`src/rtl/rx_audio_unpack_pkg.sv`:
```
// Shared definitions for the rx audio frame unpacker: state encoding and
// the helper that merges the three sample words into an I/Q pair.
package rx_audio_unpack_pkg;

    localparam logic [2:0] ST_IDLE = 3'd0;
    localparam logic [2:0] ST_S0   = 3'd1;
    localparam logic [2:0] ST_S1   = 3'd2;
    localparam logic [2:0] ST_S2   = 3'd3;
    localparam logic [2:0] ST_T0   = 3'd4;
    localparam logic [2:0] ST_T1   = 3'd5;
    localparam logic [2:0] ST_T2   = 3'd6;
    localparam logic [2:0] ST_BC   = 3'd7;

    typedef struct packed {
        logic [23:0] i;
        logic [23:0] q;
    } samp_pair_t;

    // Third sample word carries the low bytes: {I[7:0], Q[7:0]}.
    function automatic samp_pair_t assemble_pair(input logic [15:0] i_hi,
                                                 input logic [15:0] q_hi,
                                                 input logic [15:0] lo);
        return {i_hi, lo[15:8], q_hi, lo[7:0]};
    endfunction

endpackage

```
`src/rtl/rx_samp_outreg.sv`:
```
// Single-entry valid/ready output register for sample pairs; flags ovfl when a
// new sample starts while the previous pair is still unaccepted.
module rx_samp_outreg (
    input  logic        cpu_clk,
    input  logic        rst_n,
    input  logic        load,
    input  logic [23:0] load_i,
    input  logic [23:0] load_q,
    input  logic        w0_seen,
    input  logic        samp_ready,
    input  logic        err_clr,
    output logic        samp_valid,
    output logic [23:0] samp_i,
    output logic [23:0] samp_q,
    output logic        ovfl
);

    always_ff @(posedge cpu_clk or negedge rst_n) begin
        if (!rst_n) begin
            samp_valid <= 1'b0;
            samp_i     <= '0;
            samp_q     <= '0;
            ovfl       <= 1'b0;
        end else begin
            // Load beats accept, so an accept and a reload in one cycle leave no bubble.
            if (load) begin
                samp_valid <= 1'b1;
                samp_i     <= load_i;
                samp_q     <= load_q;
            end else if (samp_ready) begin
                samp_valid <= 1'b0;
            end

            if (w0_seen && samp_valid && !samp_ready)
                ovfl <= 1'b1;
            else if (err_clr)
                ovfl <= 1'b0;
        end
    end

endmodule

```
`src/rtl/rx_audio_unpack.sv`:
```
// Reassembles the rx shared-memory word stream into I/Q pairs, a 48-bit tick
// timestamp and a buffer counter, one frame at a time.
module rx_audio_unpack
    import rx_audio_unpack_pkg::*;
#(
    parameter int NSAMPS_BITS = 16
) (
    input  logic                   cpu_clk,
    input  logic                   rst_n,
    input  logic                   frame_start_C,
    input  logic [NSAMPS_BITS-1:0] nsamps_C,
    input  logic                   rx_rd_C,
    input  logic [15:0]            rx_dout_C,
    output logic                   samp_valid,
    input  logic                   samp_ready,
    output logic [23:0]            samp_i,
    output logic [23:0]            samp_q,
    output logic [47:0]            ticks,
    output logic [15:0]            buf_ctr,
    output logic                   frame_done,
    output logic                   busy,
    output logic                   ovfl,
    input  logic                   err_clr
);

    localparam logic [NSAMPS_BITS-1:0] CNT_ONE = NSAMPS_BITS'(1);

    logic [2:0]             state, state_nx;
    logic [NSAMPS_BITS-1:0] cnt, cnt_nx, cnt_dec;
    logic [15:0]            i_hi, q_hi, t0_hold, t1_hold;
    logic                   word_take;
    samp_pair_t             pair;

    // A frame start wins over a word in the same cycle; that word is dropped.
    assign word_take = rx_rd_C && !frame_start_C;
    assign cnt_dec   = cnt - CNT_ONE;
    assign pair      = assemble_pair(i_hi, q_hi, rx_dout_C);

    always_comb begin
        // NOTE: every always_comb output gets a default first so no path leaves it unassigned (no latch).
        state_nx = state;
        cnt_nx   = cnt;
        if (frame_start_C) begin
            state_nx = (nsamps_C == '0) ? ST_T0 : ST_S0;
            cnt_nx   = nsamps_C;
        end else if (rx_rd_C) begin
            case (state)
                ST_IDLE: state_nx = ST_IDLE;
                ST_S0:   state_nx = ST_S1;
                ST_S1:   state_nx = ST_S2;
                ST_S2: begin
                    cnt_nx   = cnt_dec;
                    state_nx = (cnt_dec != '0) ? ST_S0 : ST_T0;
                end
                ST_T0:   state_nx = ST_T1;
                ST_T1:   state_nx = ST_T2;
                ST_T2:   state_nx = ST_BC;
                ST_BC:   state_nx = ST_IDLE;
                default: state_nx = ST_IDLE;
            endcase
        end
    end

    // NOTE: sequential state uses non-blocking assignments so every register samples pre-edge values.
    always_ff @(posedge cpu_clk or negedge rst_n) begin
        if (!rst_n) begin
            state      <= ST_IDLE;
            cnt        <= '0;
            busy       <= 1'b0;
            frame_done <= 1'b0;
            ticks      <= '0;
            buf_ctr    <= '0;
            // NOTE: staging words are never observed before being rewritten, but reset keeps sim deterministic.
            i_hi       <= '0;
            q_hi       <= '0;
            t0_hold    <= '0;
            t1_hold    <= '0;
        end else begin
            state      <= state_nx;
            cnt        <= cnt_nx;
            busy       <= (state_nx != ST_IDLE);
            frame_done <= word_take && (state == ST_BC);
            if (word_take) begin
                case (state)
                    ST_S0:   i_hi    <= rx_dout_C;
                    ST_S1:   q_hi    <= rx_dout_C;
                    ST_T0:   t0_hold <= rx_dout_C;
                    ST_T1:   t1_hold <= rx_dout_C;
                    ST_T2:   ticks   <= {t0_hold, t1_hold, rx_dout_C};
                    ST_BC:   buf_ctr <= rx_dout_C;
                    default: ;
                endcase
            end
        end
    end

    rx_samp_outreg u_outreg (
        .cpu_clk    (cpu_clk),
        .rst_n      (rst_n),
        .load       (word_take && (state == ST_S2)),
        .load_i     (pair.i),
        .load_q     (pair.q),
        .w0_seen    (word_take && (state == ST_S0)),
        .samp_ready (samp_ready),
        .err_clr    (err_clr),
        .samp_valid (samp_valid),
        .samp_i     (samp_i),
        .samp_q     (samp_q),
        .ovfl       (ovfl)
    );

endmodule

```
`config.mk`:
```
export PLATFORM = asap7
export DESIGN_NAME = rx_audio_unpack
export DESIGN_NICKNAME = d
export VERILOG_FILES = /design/src/rtl/rx_audio_unpack_pkg.sv /design/src/rtl/rx_samp_outreg.sv /design/src/rtl/rx_audio_unpack.sv
export SDC_FILE = /design/constraint.sdc
export NUM_CORES = 1
export LEC_CHECK = 0
export BUFFER_PORTS_ARGS = -buffer_cell BUFx2_ASAP7_75t_R
export CAP_MARGIN = 20
export CELL_PAD_IN_SITES_DETAIL_PLACEMENT = 0
export CELL_PAD_IN_SITES_GLOBAL_PLACEMENT = 1
export CORE_MARGIN = 1
export CORE_UTILIZATION = 40
export CORNER = TC
export CTS_CLUSTER_DIAMETER = 25
export DETAILED_ROUTE_END_ITERATION = 10
export PLACE_DENSITY = 0.81
export SLEW_MARGIN = 20
export SYNTH_ARGS = -nofsm -noshare
export SYNTH_HDL_FRONTEND = slang
export SYNTH_SLANG_ARGS = --single-unit
```
`constraint.sdc`:
```
# times in ps, capacitances in fF
create_clock -name cpu_clk -period 300 [get_ports cpu_clk]
set_input_delay 60 -clock cpu_clk [delete_from_list [all_inputs] [get_ports cpu_clk]]
set_output_delay 60 -clock cpu_clk [all_outputs]
set_load 2 [all_outputs]
```
`asap7_excerpts/config.mk`:
```
# From asap7/config.mk (excerpt)
# A value set with ?= is a default, which the design's own settings replace.
export DONT_USE_CELLS          = *x1p*_ASAP7* *xp*_ASAP7*
export DONT_USE_CELLS          += SDF* ICG*
export PLACE_DENSITY ?= 0.60
export MIN_ROUTING_LAYER       ?= M2
export MIN_CLK_ROUTING_LAYER   ?= M4
export MAX_ROUTING_LAYER       ?= M7
```
`asap7_excerpts/tech.lef`:
```
# From asap7/lef/asap7_tech_1x_201209.lef (excerpt)
LAYER M1
  TYPE ROUTING ;
  DIRECTION VERTICAL ;
  PITCH 0.036 ;
  WIDTH 0.018 ;
END M1
LAYER M2
  TYPE ROUTING ;
  DIRECTION HORIZONTAL ;
  WIDTH 0.018 ;
  PITCH 0.045 0.036 ;
END M2
LAYER M3
  TYPE ROUTING ;
  DIRECTION VERTICAL ;
  PITCH 0.036 ;
  WIDTH 0.018 ;
END M3
LAYER M4
  TYPE ROUTING ;
  DIRECTION HORIZONTAL ;
  PITCH 0.048 ;
  WIDTH 0.024 ;
END M4
LAYER M5
  TYPE ROUTING ;
  DIRECTION VERTICAL ;
  PITCH 0.048 ;
  WIDTH 0.024 ;
END M5
LAYER M6
  TYPE ROUTING ;
  DIRECTION HORIZONTAL ;
  PITCH 0.064 ;
  WIDTH 0.032 ;
END M6
LAYER M7
  TYPE ROUTING ;
  DIRECTION VERTICAL ;
  PITCH 0.064 ;
  WIDTH 0.032 ;
  TYPE ROUTING ;
  DIRECTION VERTICAL ;
END M7
# From asap7/lef/asap7sc7p5t_28_R_1x_220121a.lef (excerpt)
SITE asap7sc7p5t
  CLASS CORE ;
  SIZE 0.054 BY 0.270 ;
END asap7sc7p5t
```
`asap7_excerpts/setRC.tcl`:
```
# From asap7/setRC.tcl (excerpt)
# kohm/um and fF/um, for estimates until the routed wires are extracted.
set_layer_rc -layer M2 -resistance 4.62311E-02 -capacitance 1.84542E-01
set_layer_rc -layer M3 -resistance 3.63251E-02 -capacitance 1.53955E-01
set_layer_rc -layer M4 -resistance 2.03083E-02 -capacitance 1.89434E-01
set_layer_rc -layer M5 -resistance 1.93005E-02 -capacitance 1.71593E-01
set_layer_rc -layer M6 -resistance 1.18619E-02 -capacitance 1.76146E-01
set_layer_rc -layer M7 -resistance 1.25311E-02 -capacitance 1.47030E-01
set_wire_rc -signal -resistance 3.23151E-02 -capacitance 1.73323E-01
set_wire_rc -clock -resistance 5.13971E-02 -capacitance 1.44549E-01
```
`asap7_excerpts/cells.lib`:
```
/* Excerpt of the cell library that the flow read, with its values unchanged. Cells: for some kinds
   of gate, the type with the most instances after synthesis of the first run. Some cells of the
   worst setup path after synthesis of the first run are included. Delay tables are given for some
   arcs of that path. All files have the units and conditions of the first. Other cells, attributes
   and tables are omitted. */
/* asap7/lib/NLDM/asap7sc7p5t_AO_RVT_TT_nldm_211120.lib.gz */
library (asap7sc7p5t_AO_RVT_TT_nldm_211120) {
  delay_model : table_lookup;
  capacitive_load_unit (1,ff);
  leakage_power_unit : "1pW";
  time_unit : "1ps";
  voltage_unit : "1V";
  nom_temperature : 25;
  nom_voltage : 0.7;
  operating_conditions (PVT_0P7V_25C) {
    process : 1;
    temperature : 25;
    voltage : 0.7;
  }
  cell (AO21x1_ASAP7_75t_R) {
    area : 0.08748;
    leakage_power () {
      value : 121.333;
    }
    pin (Y) {
      direction : output;
      function : "(A1 * A2) + (B)";
    }
    pin (A1) {
      direction : input;
      capacitance : 0.556025;
    }
    pin (A2) {
      direction : input;
      capacitance : 0.57002;
    }
    pin (B) {
      direction : input;
      capacitance : 0.570737;
    }
  }
}
/* asap7/lib/NLDM/asap7sc7p5t_INVBUF_RVT_TT_nldm_220122.lib.gz */
library (asap7sc7p5t_INVBUF_RVT_TT_nldm_211120) {
  lu_table_template (delay_template_7x7_x1) {
    variable_1 : input_net_transition;
    variable_2 : total_output_net_capacitance;
  }
  cell (BUFx4f_ASAP7_75t_R) {
    area : 0.11664;
    pin (Y) {
      direction : output;
      function : "A";
      timing () {
        related_pin : "A";
        timing_sense : positive_unate;
        timing_type : combinational;
        cell_fall (delay_template_7x7_x1) {
          index_1 ("5, 10, 20, 40, 80, 160, 320");
          index_2 ("2.88, 5.76, 11.52, 23.04, 46.08, 92.16, 184.32");
          values ( \
            "17.5583, 20.5875, 25.786, 35.4786, 54.4053, 92.0389, 167.31", \
            "19.3682, 22.2991, 27.5197, 37.2111, 56.1482, 93.8248, 169.025", \
            "22.941, 25.9408, 31.1485, 40.7929, 59.7147, 97.3682, 172.606", \
            "29.1482, 32.2832, 37.5894, 47.3104, 66.2207, 103.872, 179.093", \
            "37.6572, 41.0096, 46.4767, 56.3074, 75.2479, 112.885, 188.077", \
            "49.3272, 53.0293, 58.8719, 68.9032, 87.8997, 125.603, 200.791", \
            "65.1714, 69.4228, 75.8664, 86.4103, 105.288, 142.726, 217.684" \
          );
        }
      }
    }
    pin (A) {
      direction : input;
      capacitance : 1.00419;
    }
  }
  cell (INVx1_ASAP7_75t_R) {
    area : 0.04374;
    leakage_power () {
      value : 51.1588;
    }
    pin (Y) {
      direction : output;
      function : "!A";
    }
    pin (A) {
      direction : input;
      capacitance : 0.619928;
    }
  }
}
/* asap7/lib/NLDM/asap7sc7p5t_OA_RVT_TT_nldm_211120.lib.gz */
library (asap7sc7p5t_OA_RVT_TT_nldm_211120) {
  cell (OA21x2_ASAP7_75t_R) {
    area : 0.10206;
    leakage_power () {
      value : 177.822;
    }
    pin (Y) {
      direction : output;
      function : "(A1 * B) + (A2 * B)";
    }
    pin (A1) {
      direction : input;
      capacitance : 0.554684;
    }
    pin (A2) {
      direction : input;
      capacitance : 0.584891;
    }
    pin (B) {
      direction : input;
      capacitance : 0.572654;
    }
  }
}
/* asap7/lib/NLDM/asap7sc7p5t_SEQ_RVT_TT_nldm_220123.lib */
library (asap7sc7p5t_SEQ_RVT_TT_nldm_220123) {
  cell (DFFASRHQNx1_ASAP7_75t_R) {
    area : 0.37908;
    leakage_power () {
      value : 288.555;
    }
    pin (QN) {
      direction : output;
      function : "IQN";
    }
    pin (CLK) {
      direction : input;
      capacitance : 0.462899;
    }
    pin (D) {
      direction : input;
      capacitance : 0.561679;
    }
    pin (RESETN) {
      direction : input;
      capacitance : 0.73979;
    }
    pin (SETN) {
      direction : input;
      capacitance : 1.07945;
    }
    ff (IQN,IQNN) {
      clear : "!SETN";
      clocked_on : "CLK";
      next_state : "!D";
      preset : "!RESETN";
    }
  }
}
/* asap7/lib/NLDM/asap7sc7p5t_SIMPLE_RVT_TT_nldm_211120.lib.gz */
library (asap7sc7p5t_SIMPLE_RVT_TT_nldm_211120) {
  lu_table_template (delay_template_7x7_x1) {
    variable_1 : input_net_transition;
    variable_2 : total_output_net_capacitance;
  }
  cell (NAND2x1_ASAP7_75t_R) {
    area : 0.08748;
    leakage_power () {
      value : 91.2355;
    }
    pin (Y) {
      direction : output;
      function : "(!A) + (!B)";
    }
    pin (A) {
      direction : input;
      capacitance : 0.990183;
    }
    pin (B) {
      direction : input;
      capacitance : 0.990331;
    }
  }
  cell (NOR2x2_ASAP7_75t_R) {
    area : 0.1458;
    pin (Y) {
      direction : output;
      function : "(!A * !B)";
      timing () {
        related_pin : "A";
        timing_sense : negative_unate;
        timing_type : combinational;
        cell_fall (delay_template_7x7_x1) {
          index_1 ("5, 10, 20, 40, 80, 160, 320");
          index_2 ("1.44, 2.88, 5.76, 11.52, 23.04, 46.08, 92.16");
          values ( \
            "8.76278, 11.2455, 16.0231, 25.4734, 44.2764, 81.7924, 156.787", \
            "10.4477, 12.9059, 17.7242, 27.2258, 45.9804, 83.4659, 158.431", \
            "13.5865, 16.426, 21.2654, 30.7164, 49.3939, 86.9304, 161.945", \
            "18.053, 21.9103, 27.9938, 37.7915, 56.8479, 94.0475, 168.771", \
            "24.284, 29.2631, 37.7358, 50.7992, 71.1425, 108.77, 183.167", \
            "32.8852, 39.7277, 51.1371, 69.0059, 96.1744, 137.75, 212.391", \
            "44.9719, 53.9471, 69.1675, 93.7369, 130.099, 186.405, 269.296" \
          );
        }
      }
    }
    pin (A) {
      direction : input;
      capacitance : 1.93079;
    }
    pin (B) {
      direction : input;
      capacitance : 2.05083;
    }
  }
}
```
# Yosys cells after proc, flatten, opt, wreduce, memory -nomap -nowiden
# Cells that the tools add are included.
totals:
  ff_bits: 199
  in_bits: 38
  out_inout_bits: 116
  wordCells: 58
classes:
  addsub: 1
  eq_ne: 7
  muxes: 12
  n_reduce_logical: 24
op_table:
  columns: ["op", "n"]
  rows:
  - ["two-way mux 16 bit", 3]
  - ["case mux 3 bit (7 select lines)", 1]
  - ["logical NOT 16 bit", 1]
  - ["nonzero test 16 bit", 1]
  - ["subtractor 16 x 1 -> 16 bit, second input constant", 1]
  - ["AND reduction 2 bit", 7]
  - ["equality test 3 bit, second input constant", 4]
  - ["two-way mux 3 bit", 4]
  - ["nonzero test 2 bit", 4]
  - ["equality test 3 x 2 -> 1 bit, second input constant", 2]
  - ["logical AND 1 bit", 6]
  - ["two-way mux 1 bit", 4]
  - ["equality test 3 x 1 -> 1 bit, second input constant", 1]
  - ["logical NOT 3 bit", 1]
  - ["nonzero test 3 bit", 1]
  - ["logical NOT 1 bit", 2]
  - ["OR reduction 2 bit", 1]

# Depth between registers and ports, before layout
# Gate-level depths: netlist of the first run.
depth:
  word_depth: 7
  ltp_mapped: 8

# Hierarchy
# From an unflattened synthesis of the first run, not the netlist that was laid out.
unflattened:
  hier_cells: 861
  area_unflattened_um2: 131.614
modules_own_cells:
  columns: ["mod", "n_inst", "cells_per_inst", "area_each_um2", "seq_area_each_um2"]
  rows:
  - ["rx_audio_unpack", 1, 649, 99.363, 56.483]
  - ["rx_samp_outreg", 1, 212, 32.251, 18.954]

# Least setup slack after synthesis of the first run
# No wires, ideal clock.
synth_path:
  kind: "register -> register"
  start: "reg state[0]"
  end: "reg u_outreg.samp_q[15]"
  setup_time_ps: 18.8
  arrival_time_ps: 257.6
  setup_slack_ps: 23.6
  stages_incl_launch_ff: 9
  n_path_buf: 3
  path_cell_list: "DFFASRHQNx1 NOR2x2 AND3x1 BUFx3 AND2x2 BUFx4f BUFx4f NAND2x1 OA21x2"
synth_via:
  elab_chain_len: 2
synth_rtl:
  columns: ["item", "line", "text"]
  rows:
  - ["start, declared", "rx_audio_unpack.sv:28", "logic [2:0] state, state_nx;"]
  - ["start signal, assigned", "rx_audio_unpack.sv:79", "state <= state_nx;"]
  - ["equality test 3 x 2 -> 1 bit", "rx_audio_unpack.sv:100", ".load (word_take && (state == ST_S2)),"]
  - ["logical AND 1 bit", "rx_audio_unpack.sv:100", null]
  - ["end signal, assigned", "rx_samp_outreg.sv:29", "samp_q <= load_q;"]
  - ["end, declared", "rx_samp_outreg.sv:14", "output logic [23:0] samp_q,"]
# No other way between the ends.
# A chain may end at the register's enable or synchronous reset.

# Worst setup path in the final report of the first run
layout_path:
  start: "reg state[1]"
  end: "reg u_outreg.samp_q[17]"
# Same word-level chain as after synthesis.

# Cells and area after synthesis of the first run, for the excerpt's cell types
synth_cells_by_type:
  columns: ["cell", "n", "total_area_um2"]
  rows:
  - ["DFFASRHQNx1", 199, 75.437]
  - ["NAND2x1", 133, 11.635]
  - ["OA21x2", 131, 13.370]
  - ["INVx1", 121, 5.293]
  - ["AO21x1", 61, 5.336]
  - ["BUFx4f", 4, 0.467]
  - ["NOR2x2", 1, 0.146]
  - ["other types (24)", 180, 18.152]
  - ["total", 830, 129.835]

# Slew, load and delay along the worst setup path after synthesis of the first run
# No wires, ideal clock.
synth_launch:
  kind: "register -> register"
  launch_clk_at_ps: 0.0
synth_path_arcs:
  columns: ["cell", "arc", "edge_in_out", "in_slew_ps", "load_fF", "cell_delay_ps", "t_out_ps"]
  rows:
  - ["DFFASRHQNx1", "CLK -> QN", "rise -> rise", 0.0, 4.67, 72.0, 72.0]
  - ["NOR2x2", "A -> Y", "rise -> fall", 54.2, 4.42, 28.2, 100.3]
  - ["AND3x1", "C -> Y", "fall -> fall", 29.9, 0.63, 22.9, 123.1]
  - ["BUFx3", "A -> Y", "fall -> fall", 8.3, 5.36, 23.2, 146.3]
  - ["AND2x2", "B -> Y", "fall -> fall", 16.6, 1.00, 22.2, 168.5]
  - ["BUFx4f", "A -> Y", "fall -> fall", 8.8, 9.26, 25.1, 193.6]
  - ["BUFx4f", "A -> Y", "fall -> fall", 20.1, 9.09, 29.0, 222.6]
  - ["NAND2x1", "B -> Y", "fall -> rise", 19.9, 0.57, 12.6, 235.1]
  - ["OA21x2", "B -> Y", "rise -> rise", 17.6, 0.56, 22.4, 257.6]
synth_path_end:
  arrival_time_ps: 257.6
  required_time_ps: 281.2
  setup_slack_ps: 23.6

==> results.txt, run 1 <==
- Final clock period utilization by the worst path: 0.958
* Path type of the worst setup path: flip-flop to flip-flop
- The final max-slew violation count is 0.
* Routed wire length per instance: 2.04 um
- Area Overhead vs Synth: 23.1%
* Cell-by-cell trace of the critical path: NOR2x2, AND3x1, AND2x2, BUFx3, OA21x2
- The net count of the finished layout is 1239.
- Post-placement cell count: 1305
* DIE AREA: 401 um^2
* CTS HTree Levels: 4
* Path length in cells of the critical path: 5
* CTS Root Cell: BUFx4
- Synthesized cell area: 130 um^2
- Max capacitance violation total: 0
- Number of warnings reported in the yosys synthesis log: 1
- The tightest min-delay check is of the input pin to flip-flop type.
- The pre-antenna-repair detailed-routing pass consisted of 3 iterations.
* Count of distinct cell types in the synthesized netlist: 31
- Data on the critical path is required at its endpoint by 366 ps.
- After floorplanning, the core was sized to cover 320 um^2.
- Pin count of the biggest net entering global routing: 58
- STA classifies the critical path endpoint as a flip-flop.
* Count of inserted antenna diode cells: 0
- Average footprint of a synthesized cell: 0.156 um^2
* Outcome: complete, no violations
- Summed over all cells, the static leakage comes to 119 nW.
- First DRT Iteration DRCs: 170
* Final Hold Violating Endpoints: 0
- Total Wirelength: 2.75 mm
- Post-route DRC: 0
- CP bufs+invs: 1
- Tmin final: 288 ps
- After global routing the overflow that remains totals 0.
- Dominant register cell in the synthesized netlist: DFFASRHQNx1
- Of all nets on the critical path, the largest fanout is 28.
- Across the VDD grid, the largest voltage drop is 4500 uV.
- Share of flip-flops with an asynchronous set or reset: 1.00
- Number of buffers added by the clock tree synthesis step: 17
- Detailed placement ended at an HPWL of 1.95 mm.
- Worst endpoint data arrival time: 354 ps
- Power density over the cells: 11700 mW/mm^2
- Die X-Extent: 20.0 um
- The die is 20.0 um tall.
* Cell count of the worst reg-to-reg path: 5
- After technology mapping, the gate count stands at 830.
* # rows: 66
- Initial cell density of the core: 0.405
* Vias post-DR: 8645
* Post-DR vias/cell: 6.42
- Number of non-filler instances in the completed layout: 1346
- Static timing analysis puts the maximum clock frequency at 3480 MHz.
* Wire length of the first global-routing pass: 4.26 mm
- 154 I/O pins were placed.
- At the pin with the least slew margin, the transition time is 142 ps.
- The tree built by TritonCTS fans out to 199 sinks.
- Max_slew headroom: 0.557
- Aggregate global-route resource usage: 0.0849
- The slowest stage of the critical path is the DFFASRHQNx1 cell.
- Max incr delay on CP: 79 ps
* Clock Latency Late Sink: 88 ps
- The worst hold path passes through 3 cells.
* Clock tree from TritonCTS: done
- Number of synthesized register bits: 199
* Final-report setup violation count: 0
- Cell family with most CP delay: simple AND/OR/NAND/NOR gates
- Final weighted congestion of routability-driven global placement: 0.548
- Count of instances resized after the clock tree is built: 0
- Clock edge transition at the registers on the reported setup and hold paths: 22 ps
- Of the cells placed in the final design, the portion with a size suffix greater than 1 is 0.367.
- For the final routed database, the setup TNS stands at 0 ps.
* Number of antenna-violating nets in the routed design: 0
- The clock passes through at most 2 buffers.
- Vias in the first global route: 7650
- Category of the worst setup path launch point: flip-flop
* Number of input and output port buffers inserted: 153
* Sequential fraction of the synthesis area: 0.581
* Post-Route Skew: 6.96 ps
- Setup repair after global routing missed its margin: false
where the power goes:
group	internal, mW	total [mW]	leakage (nW)	switching [mW]
Combinational	0.219	0.436	77.4	0.218
Sequential	0.777	0.839	34.1	0.0622
Clock	0.283	0.596	7.28	0.313
cells in the mapped netlist, types with 2 or more instances:
master       number  area, um^2
DFFASRHQNx1     199        75.4
NAND2x1         133        11.6
OA21x2          131        13.4
INVx1           121        5.29
AO21x1           61        5.34
AND2x2           57        4.99
AND3x1           23        2.01
BUFx2            19        1.39
BUFx3            19        1.66
XNOR2x2          14        2.25
OR4x1             7       0.714
OR3x1             6       0.525
AND5x1            5       0.583
OAI21x1           5       0.583
BUFx4f            4       0.467
AND4x1            3       0.306
AND5x2            3       0.875
AO21x2            3       0.306
BUFx6f            2       0.292
INVx2             2       0.117
OR2x2             2       0.175
XNOR2x1           2       0.350
sequential cells by signal, summed over array words and instances, names as in the netlist:
| name | cells |
|---|---|
| t1_hold | 16 |
| u_outreg.samp_valid | 1 |
| frame_done | 1 |
| q_hi | 16 |
| u_outreg.samp_i | 24 |
| cnt | 16 |
| i_hi | 16 |
| t0_hold | 16 |
| u_outreg.samp_q | 24 |
| u_outreg.ovfl | 1 |
| busy | 1 |
| buf_ctr | 16 |
| ticks | 48 |
| state | 3 |
stage by stage:
stage / setup slack, ps / area [um^2] / hold WS (ps) / util / power, mW
after floorplan: 23.6 / 138 / 38.8 / - / 1.14
after global placement: 25.5 / 154 / 57.3 / 0.480 / 1.29
after detailed placement: 22.6 / 154 / 57.6 / 0.480 / 1.29
after CTS: 14.7 / 160 / 3.62 / 0.499 / 1.88
after global routing: 5.94 / 160 / 0.671 / 0.499 / 1.93
final: 12.5 / 160 / 5.90 / 0.499 / 1.87
area by class of cell:
cell class / count / area (um^2)
multi-input combinational: 463 / 45.1
tap: 132 / 3.85
clock buffer: 19 / 3.72
inverter: 123 / 5.41
clock inverter: 13 / 1.81
tie: 199 / 8.70
timing repair buffer: 198 / 15.8
sequential: 199 / 75.4
fill: 1678 / 161
path summary, 6_finish.rpt:
path,startpoint,end,slack (ps)
worst max-delay path,state[1]$_DFF_PN0_,u_outreg.samp_q[17]$_DFFE_PN0P_,12
worst min-delay path,nsamps_C[2],cnt[2]$_DFFE_PN0P_,6
worst max register to register,state[1]$_DFF_PN0_,u_outreg.samp_q[17]$_DFFE_PN0P_,12
worst min register to register,u_outreg.samp_valid$_DFFE_PN0P_,u_outreg.samp_valid$_DFFE_PN0P_,64
max in group asynchronous,rst_n,u_outreg.samp_i[15]$_DFFE_PN0P_,182
min in group asynchronous,rst_n,u_outreg.samp_q[10]$_DFFE_PN0P_,16
placed cells by master (no fill, tap or decap), drive strengths merged, types with 6 or more instances in the layout:
cell type  Yosys  final
AND3          23     23
INV          123    134
OR3            6      6
DFFASRHQN    199    199
AND2          57     57
OR4            7      7
NAND2        133    133
XNOR2         16     16
AO21          64     64
OA21         131    131
BUF           44    217
TIEHI          1    199
AND5           8      8
cells by family (layout without fill, tap and decap cells):
| logic type | count (synthesis) | in the layout | synth area share |
|---|---|---|---|
| other | 1 | 199 | 0.000337 |
| AO/OA/AOI/OAI | 203 | 203 | 0.155 |
| flip-flops | 199 | 199 | 0.581 |
| AND/OR/NAND/NOR | 243 | 243 | 0.172 |
| XOR/XNOR | 17 | 17 | 0.0213 |
| buffers and inverters | 167 | 353 | 0.0710 |
repair_timing:
item                      4_1_cts  5_1_grt
setup buffers                   0        0
hold endpoints to repair       40        0
hold buffers                    9        0
routing by layer:
| layer | share of wire | wire, um | track usage | vias up |
|---|---|---|---|---|
| M5 | 0.031 | 85 | 0.0222 | 0 |
| M1 | - | - | - | 3156 |
| M4 | 0.10 | 277 | 0.0253 | 97 |
| M3 | 0.47 | 1310 | 0.161 | 549 |
| M7 | 0 | 0 | 0 | - |
| M6 | 0 | 0 | 0 | 0 |
| M2 | 0.39 | 1080 | 0.210 | 4843 |
worst register-to-register path: stages (launching register included):
cell and delay (ps):
DFFASRHQNx1 79, NOR2x2 29, AND3x1 37, AND2x2 30, BUFx3 48, OA21x2 44
Note: power is estimated with default switching activity, not from simulation.
==> run 2, diff against run 1 <==
--- a/config.mk
+++ b/config.mk
@@ -10,11 +10,12 @@
 export CELL_PAD_IN_SITES_DETAIL_PLACEMENT = 0
 export CELL_PAD_IN_SITES_GLOBAL_PLACEMENT = 1
 export CORE_MARGIN = 1
-export CORE_UTILIZATION = 40
+export CORE_UTILIZATION = 47
 export CORNER = TC
 export CTS_CLUSTER_DIAMETER = 25
 export DETAILED_ROUTE_END_ITERATION = 10
-export PLACE_DENSITY = 0.81
+export GPL_TIMING_DRIVEN = 0
+export PLACE_DENSITY = 0.91
 export SLEW_MARGIN = 20
 export SYNTH_ARGS = -nofsm -noshare
 export SYNTH_HDL_FRONTEND = slang
==> run 2 against run 1 <==
  * First-iteration DRC count rose by 48%
  * Worst setup slack lost 6.3 ps
  * Routed wire length fell by 2.0%
  * Non-clock buffer count rose by 14
  * Critical endpoint is now u_outreg.samp_i[21]$_DFFE_PN0P_
  * Critical path depth up 2
  * Final cell count grew 0.30%
  * Combinational power barely moved
==> results.txt, run 2 (synthesized netlist as in run 1, its figures left out) <==
- Wire length of the first global-routing pass: 4.18 mm (was 4.26 mm)
* Hold Crit Class: input pin to async pin (was input pin to flip-flop)
- Worst-Margin Slew: 149 ps (was 142 ps)
* # rows: 61 (was 66)
- The share of the clock period used by the worst path after layout came to 0.980 (was 0.958).
- The max capacitance violation total is 0 (unchanged).
- Outcome: complete, no violations (unchanged)
- GR peak layer: M2 (unchanged)
- CTS HTree Levels: 4 (unchanged)
- The number of hold-slack violations in the final timing report is 0 (unchanged).
- The minimum setup slack among reg-to-reg paths is 6 ps (was 12 ps).
* Setup repair after global routing missed its margin: true (was false)
- Max incr delay on CP: 79 ps (about the same)
- Vias in the first global route: 7819 (was 7650)
- Post-DR vias/cell: 6.42 (about the same)
- Area Overhead vs Synth: 23.9% (was 23.1%)
* Number of clock sinks: 199 (unchanged)
- First DRT Iteration DRCs: 251 (was 170)
- Max VDD drop: 7900 uV (was 4500 uV)
- CTS Root Cell: BUFx4 (unchanged)
* Most used cell, CP: BUFx3
- The end point of the critical path is u_outreg.samp_i[21]$_DFFE_PN0P_ (was u_outreg.samp_q[17]$_DFFE_PN0P_).
- Clock edge transition at the registers on the reported setup and hold paths: 20 ps (was 22 ps)
- The type of origin of the critical path is a flip-flop (unchanged).
- Maximum buffer depth of the clock tree: 2 (unchanged)
- Most used cells in the layout excluding fill and tap cells: 199 x DFFASRHQNx1, 199 x TIEHIx1, 179 x BUFx2 (was 199 x DFFASRHQNx1, 199 x TIEHIx1, 161 x BUFx2).
- The count of pins on the block boundary came to 154 (unchanged).
- The ratio of total power to cell area is 11600 mW/mm^2 (was 11700 mW/mm^2).
- Final weighted congestion of routability-driven global placement: 0.557 (was 0.548)
- The slowest cell on the critical path is DFFASRHQNx1 (unchanged).
- The critical-path maximum fanout was 10 (was 28).
- The vertical die dimension was 18.6 um (was 20.0 um).
- The number of buffers added by the clock tree synthesis step is 17 (unchanged).
* Highest clock rate: 3400 MHz (was 3480 MHz)
* Path type of the worst setup path: flip-flop to flip-flop (unchanged)
- Die X-Extent: 18.6 um (was 20.0 um)
- The worst-case hold slack was 5.15 ps (was 5.90 ps).
- The CTS tree was done (unchanged).
- Clock Latency Late Sink: 87 ps (was 88 ps)
- The starting utilization of the core area is 0.476 (was 0.405).
- Pins over their slew limit: 0 (unchanged)
- Post-route DRC: 0 (unchanged)
* Core region area: 273 um^2 (was 320 um^2)
* Max_slew headroom: 0.533 (was 0.557)
* Total Wirelength: 2.69 mm (was 2.75 mm)
* Critical path data required time: 367 ps (was 366 ps)
* Critical Path Source: state[0]$_DFF_PN0_ (was state[1]$_DFF_PN0_)
- Cell count of the worst reg-to-reg path: 7 (was 5)
* Sum of overflow across all layers after global routing: 0 (unchanged)
* Pleak: 121 nW (was 119 nW)
* Destination of the worst register-to-register timing path: u_outreg.samp_i[21]$_DFFE_PN0P_ (was u_outreg.samp_q[17]$_DFFE_PN0P_)
* Vias post-DR: 8669 (was 8645)
* Post-Route Skew: 6.70 ps (was 6.96 ps)
- Registers with the highest flip-flop counts: ticks x48, u_outreg.samp_i x24, u_outreg.samp_q x24 (unchanged).
* Pin count of the biggest net entering global routing: 81 (was 58)
* M3 layer usage reported by global route: 0.199 (was 0.161)
- The total global routing track utilization is 0.0967 (was 0.0849).
- Count of TritonRoute iterations in the first routing pass: 3 (unchanged)
* Number of input and output port buffers inserted: 153 (unchanged)
- The shortest clock period the worst path allows after layout was 294 ps (was 288 ps).
* Filler Cell Count: 1441 (was 1678)
- The mean routed wirelength per cell is 2.00 um (was 2.04 um).
- Final-report setup violation count: 0 (unchanged)
* Cell-by-cell trace of the critical path: NOR2x2, AND3x1, BUFx3, AND2x2, BUFx4f, BUFx3, OA21x2 (was NOR2x2, AND3x1, AND2x2, BUFx3, OA21x2)
- The total power is 1.86 mW (was 1.87 mW).
* Final Cell Area: 161 um^2 (was 160 um^2)
- The number of antenna diodes was 0 (unchanged).
* RR Startpoint: state[0]$_DFF_PN0_ (was state[1]$_DFF_PN0_)
- The post-route antenna net violation count is 0 (unchanged).
* M4 track demand over resource in global routing: 0.0338 (was 0.0253)
* Share of final-layout standard cells stronger than drive strength 1: 0.375 (was 0.367)
- DIE AREA: 347 um^2 (was 401 um^2)
- M2 Resource Use GR: 0.222 (was 0.210)
- The net count of the finished layout came to 1253 (was 1239).
- The endpoint arrival time on the critical path was 361 ps (was 354 ps).
* Biggest register: ticks (unchanged)
- The placed wire-length estimate after detailed placement was 1.97 mm (was 1.95 mm).
- Placed Instance Area: 154 um^2 (about the same)
- Category of the worst setup path capture point: flip-flop (unchanged)
- Flip-flop count of the largest register after layout: 48 (unchanged)
run 2: timing repair:
item,CTS,global route
hold buffers,8,0
hold endpoints to repair,53,0
setup buffers,1,4
pin swaps,0,1
gates resized for setup,0,6
endpoints found under the setup margin,30,58
run 2: worst min-delay path by stage:
stage | to | slack, ps | depth (start not counted)
6_report | q_hi[6]$_DFFE_PN0P_ | 5 | 3
5_1_grt | q_hi[6]$_DFFE_PN0P_ | 0.5 | 3
4_1_cts | q_hi[6]$_DFFE_PN0P_ | 4 | 3
3_5_place_dp | u_outreg.ovfl$_DFFE_PN0P_ | 57 | 1
3_3_place_gp | u_outreg.ovfl$_DFFE_PN0P_ | 58 | 1
2_1_floorplan | buf_ctr[0]$_DFFE_PN0P_ | 39 | 0
run 2: critical path: cells and delay by family (launching register included):
family / cells / cell delay (ps)
buffers and inverters: 3 / 86
flip-flops: 1 / 79
AND/OR/NAND/NOR: 3 / 80
AO/OA/AOI/OAI: 1 / 24
run 2: cell type report:
| class | instances | area (um^2) | share of cell area |
|---|---|---|---|
| multi-input combinational | 463 | 45.2 | 0.281 |
| tap | 122 | 3.56 | 0.0221 |
| timing repair buffer | 168 | 13.2 | 0.0818 |
| tie | 199 | 8.70 | 0.0541 |
| clock buffer | 19 | 3.65 | 0.0227 |
| sequential | 199 | 75.4 | 0.469 |
| clock inverter | 13 | 1.82 | 0.0113 |
| inverter | 123 | 5.41 | 0.0336 |
| buffer | 44 | 3.94 | 0.0245 |
run 2: report_power, final:
group	switching, mW	internal (mW)
clock	0.309	0.279
combinational	0.214	0.219
sequential	0.0656	0.777
run 2: layer usage:
layer	vias up	part of all wire	wire, um
M3	563	0.50	1340
M2	4828	0.34	923
M4	96	0.13	353
M1	3182	-	-
M6	0	0	0
M5	0	0.030	80
M7	-	0	0
run 2: per-stage QoR:
step / util / cells / worst slack [ps] / setup TNS [ps]
5_1_grt: 0.589 / 1350 / -1.76 / -14.5
4_1_cts: 0.587 / 1346 / 1.12 / 0
2_1_floorplan: - / 1028 / 23.6 / 0
3_5_place_dp: 0.565 / 1305 / -0.528 / -0.528
3_3_place_gp: 0.561 / 1303 / -117 / -20722
6_report: 0.589 / 1350 / 6.14 / 0
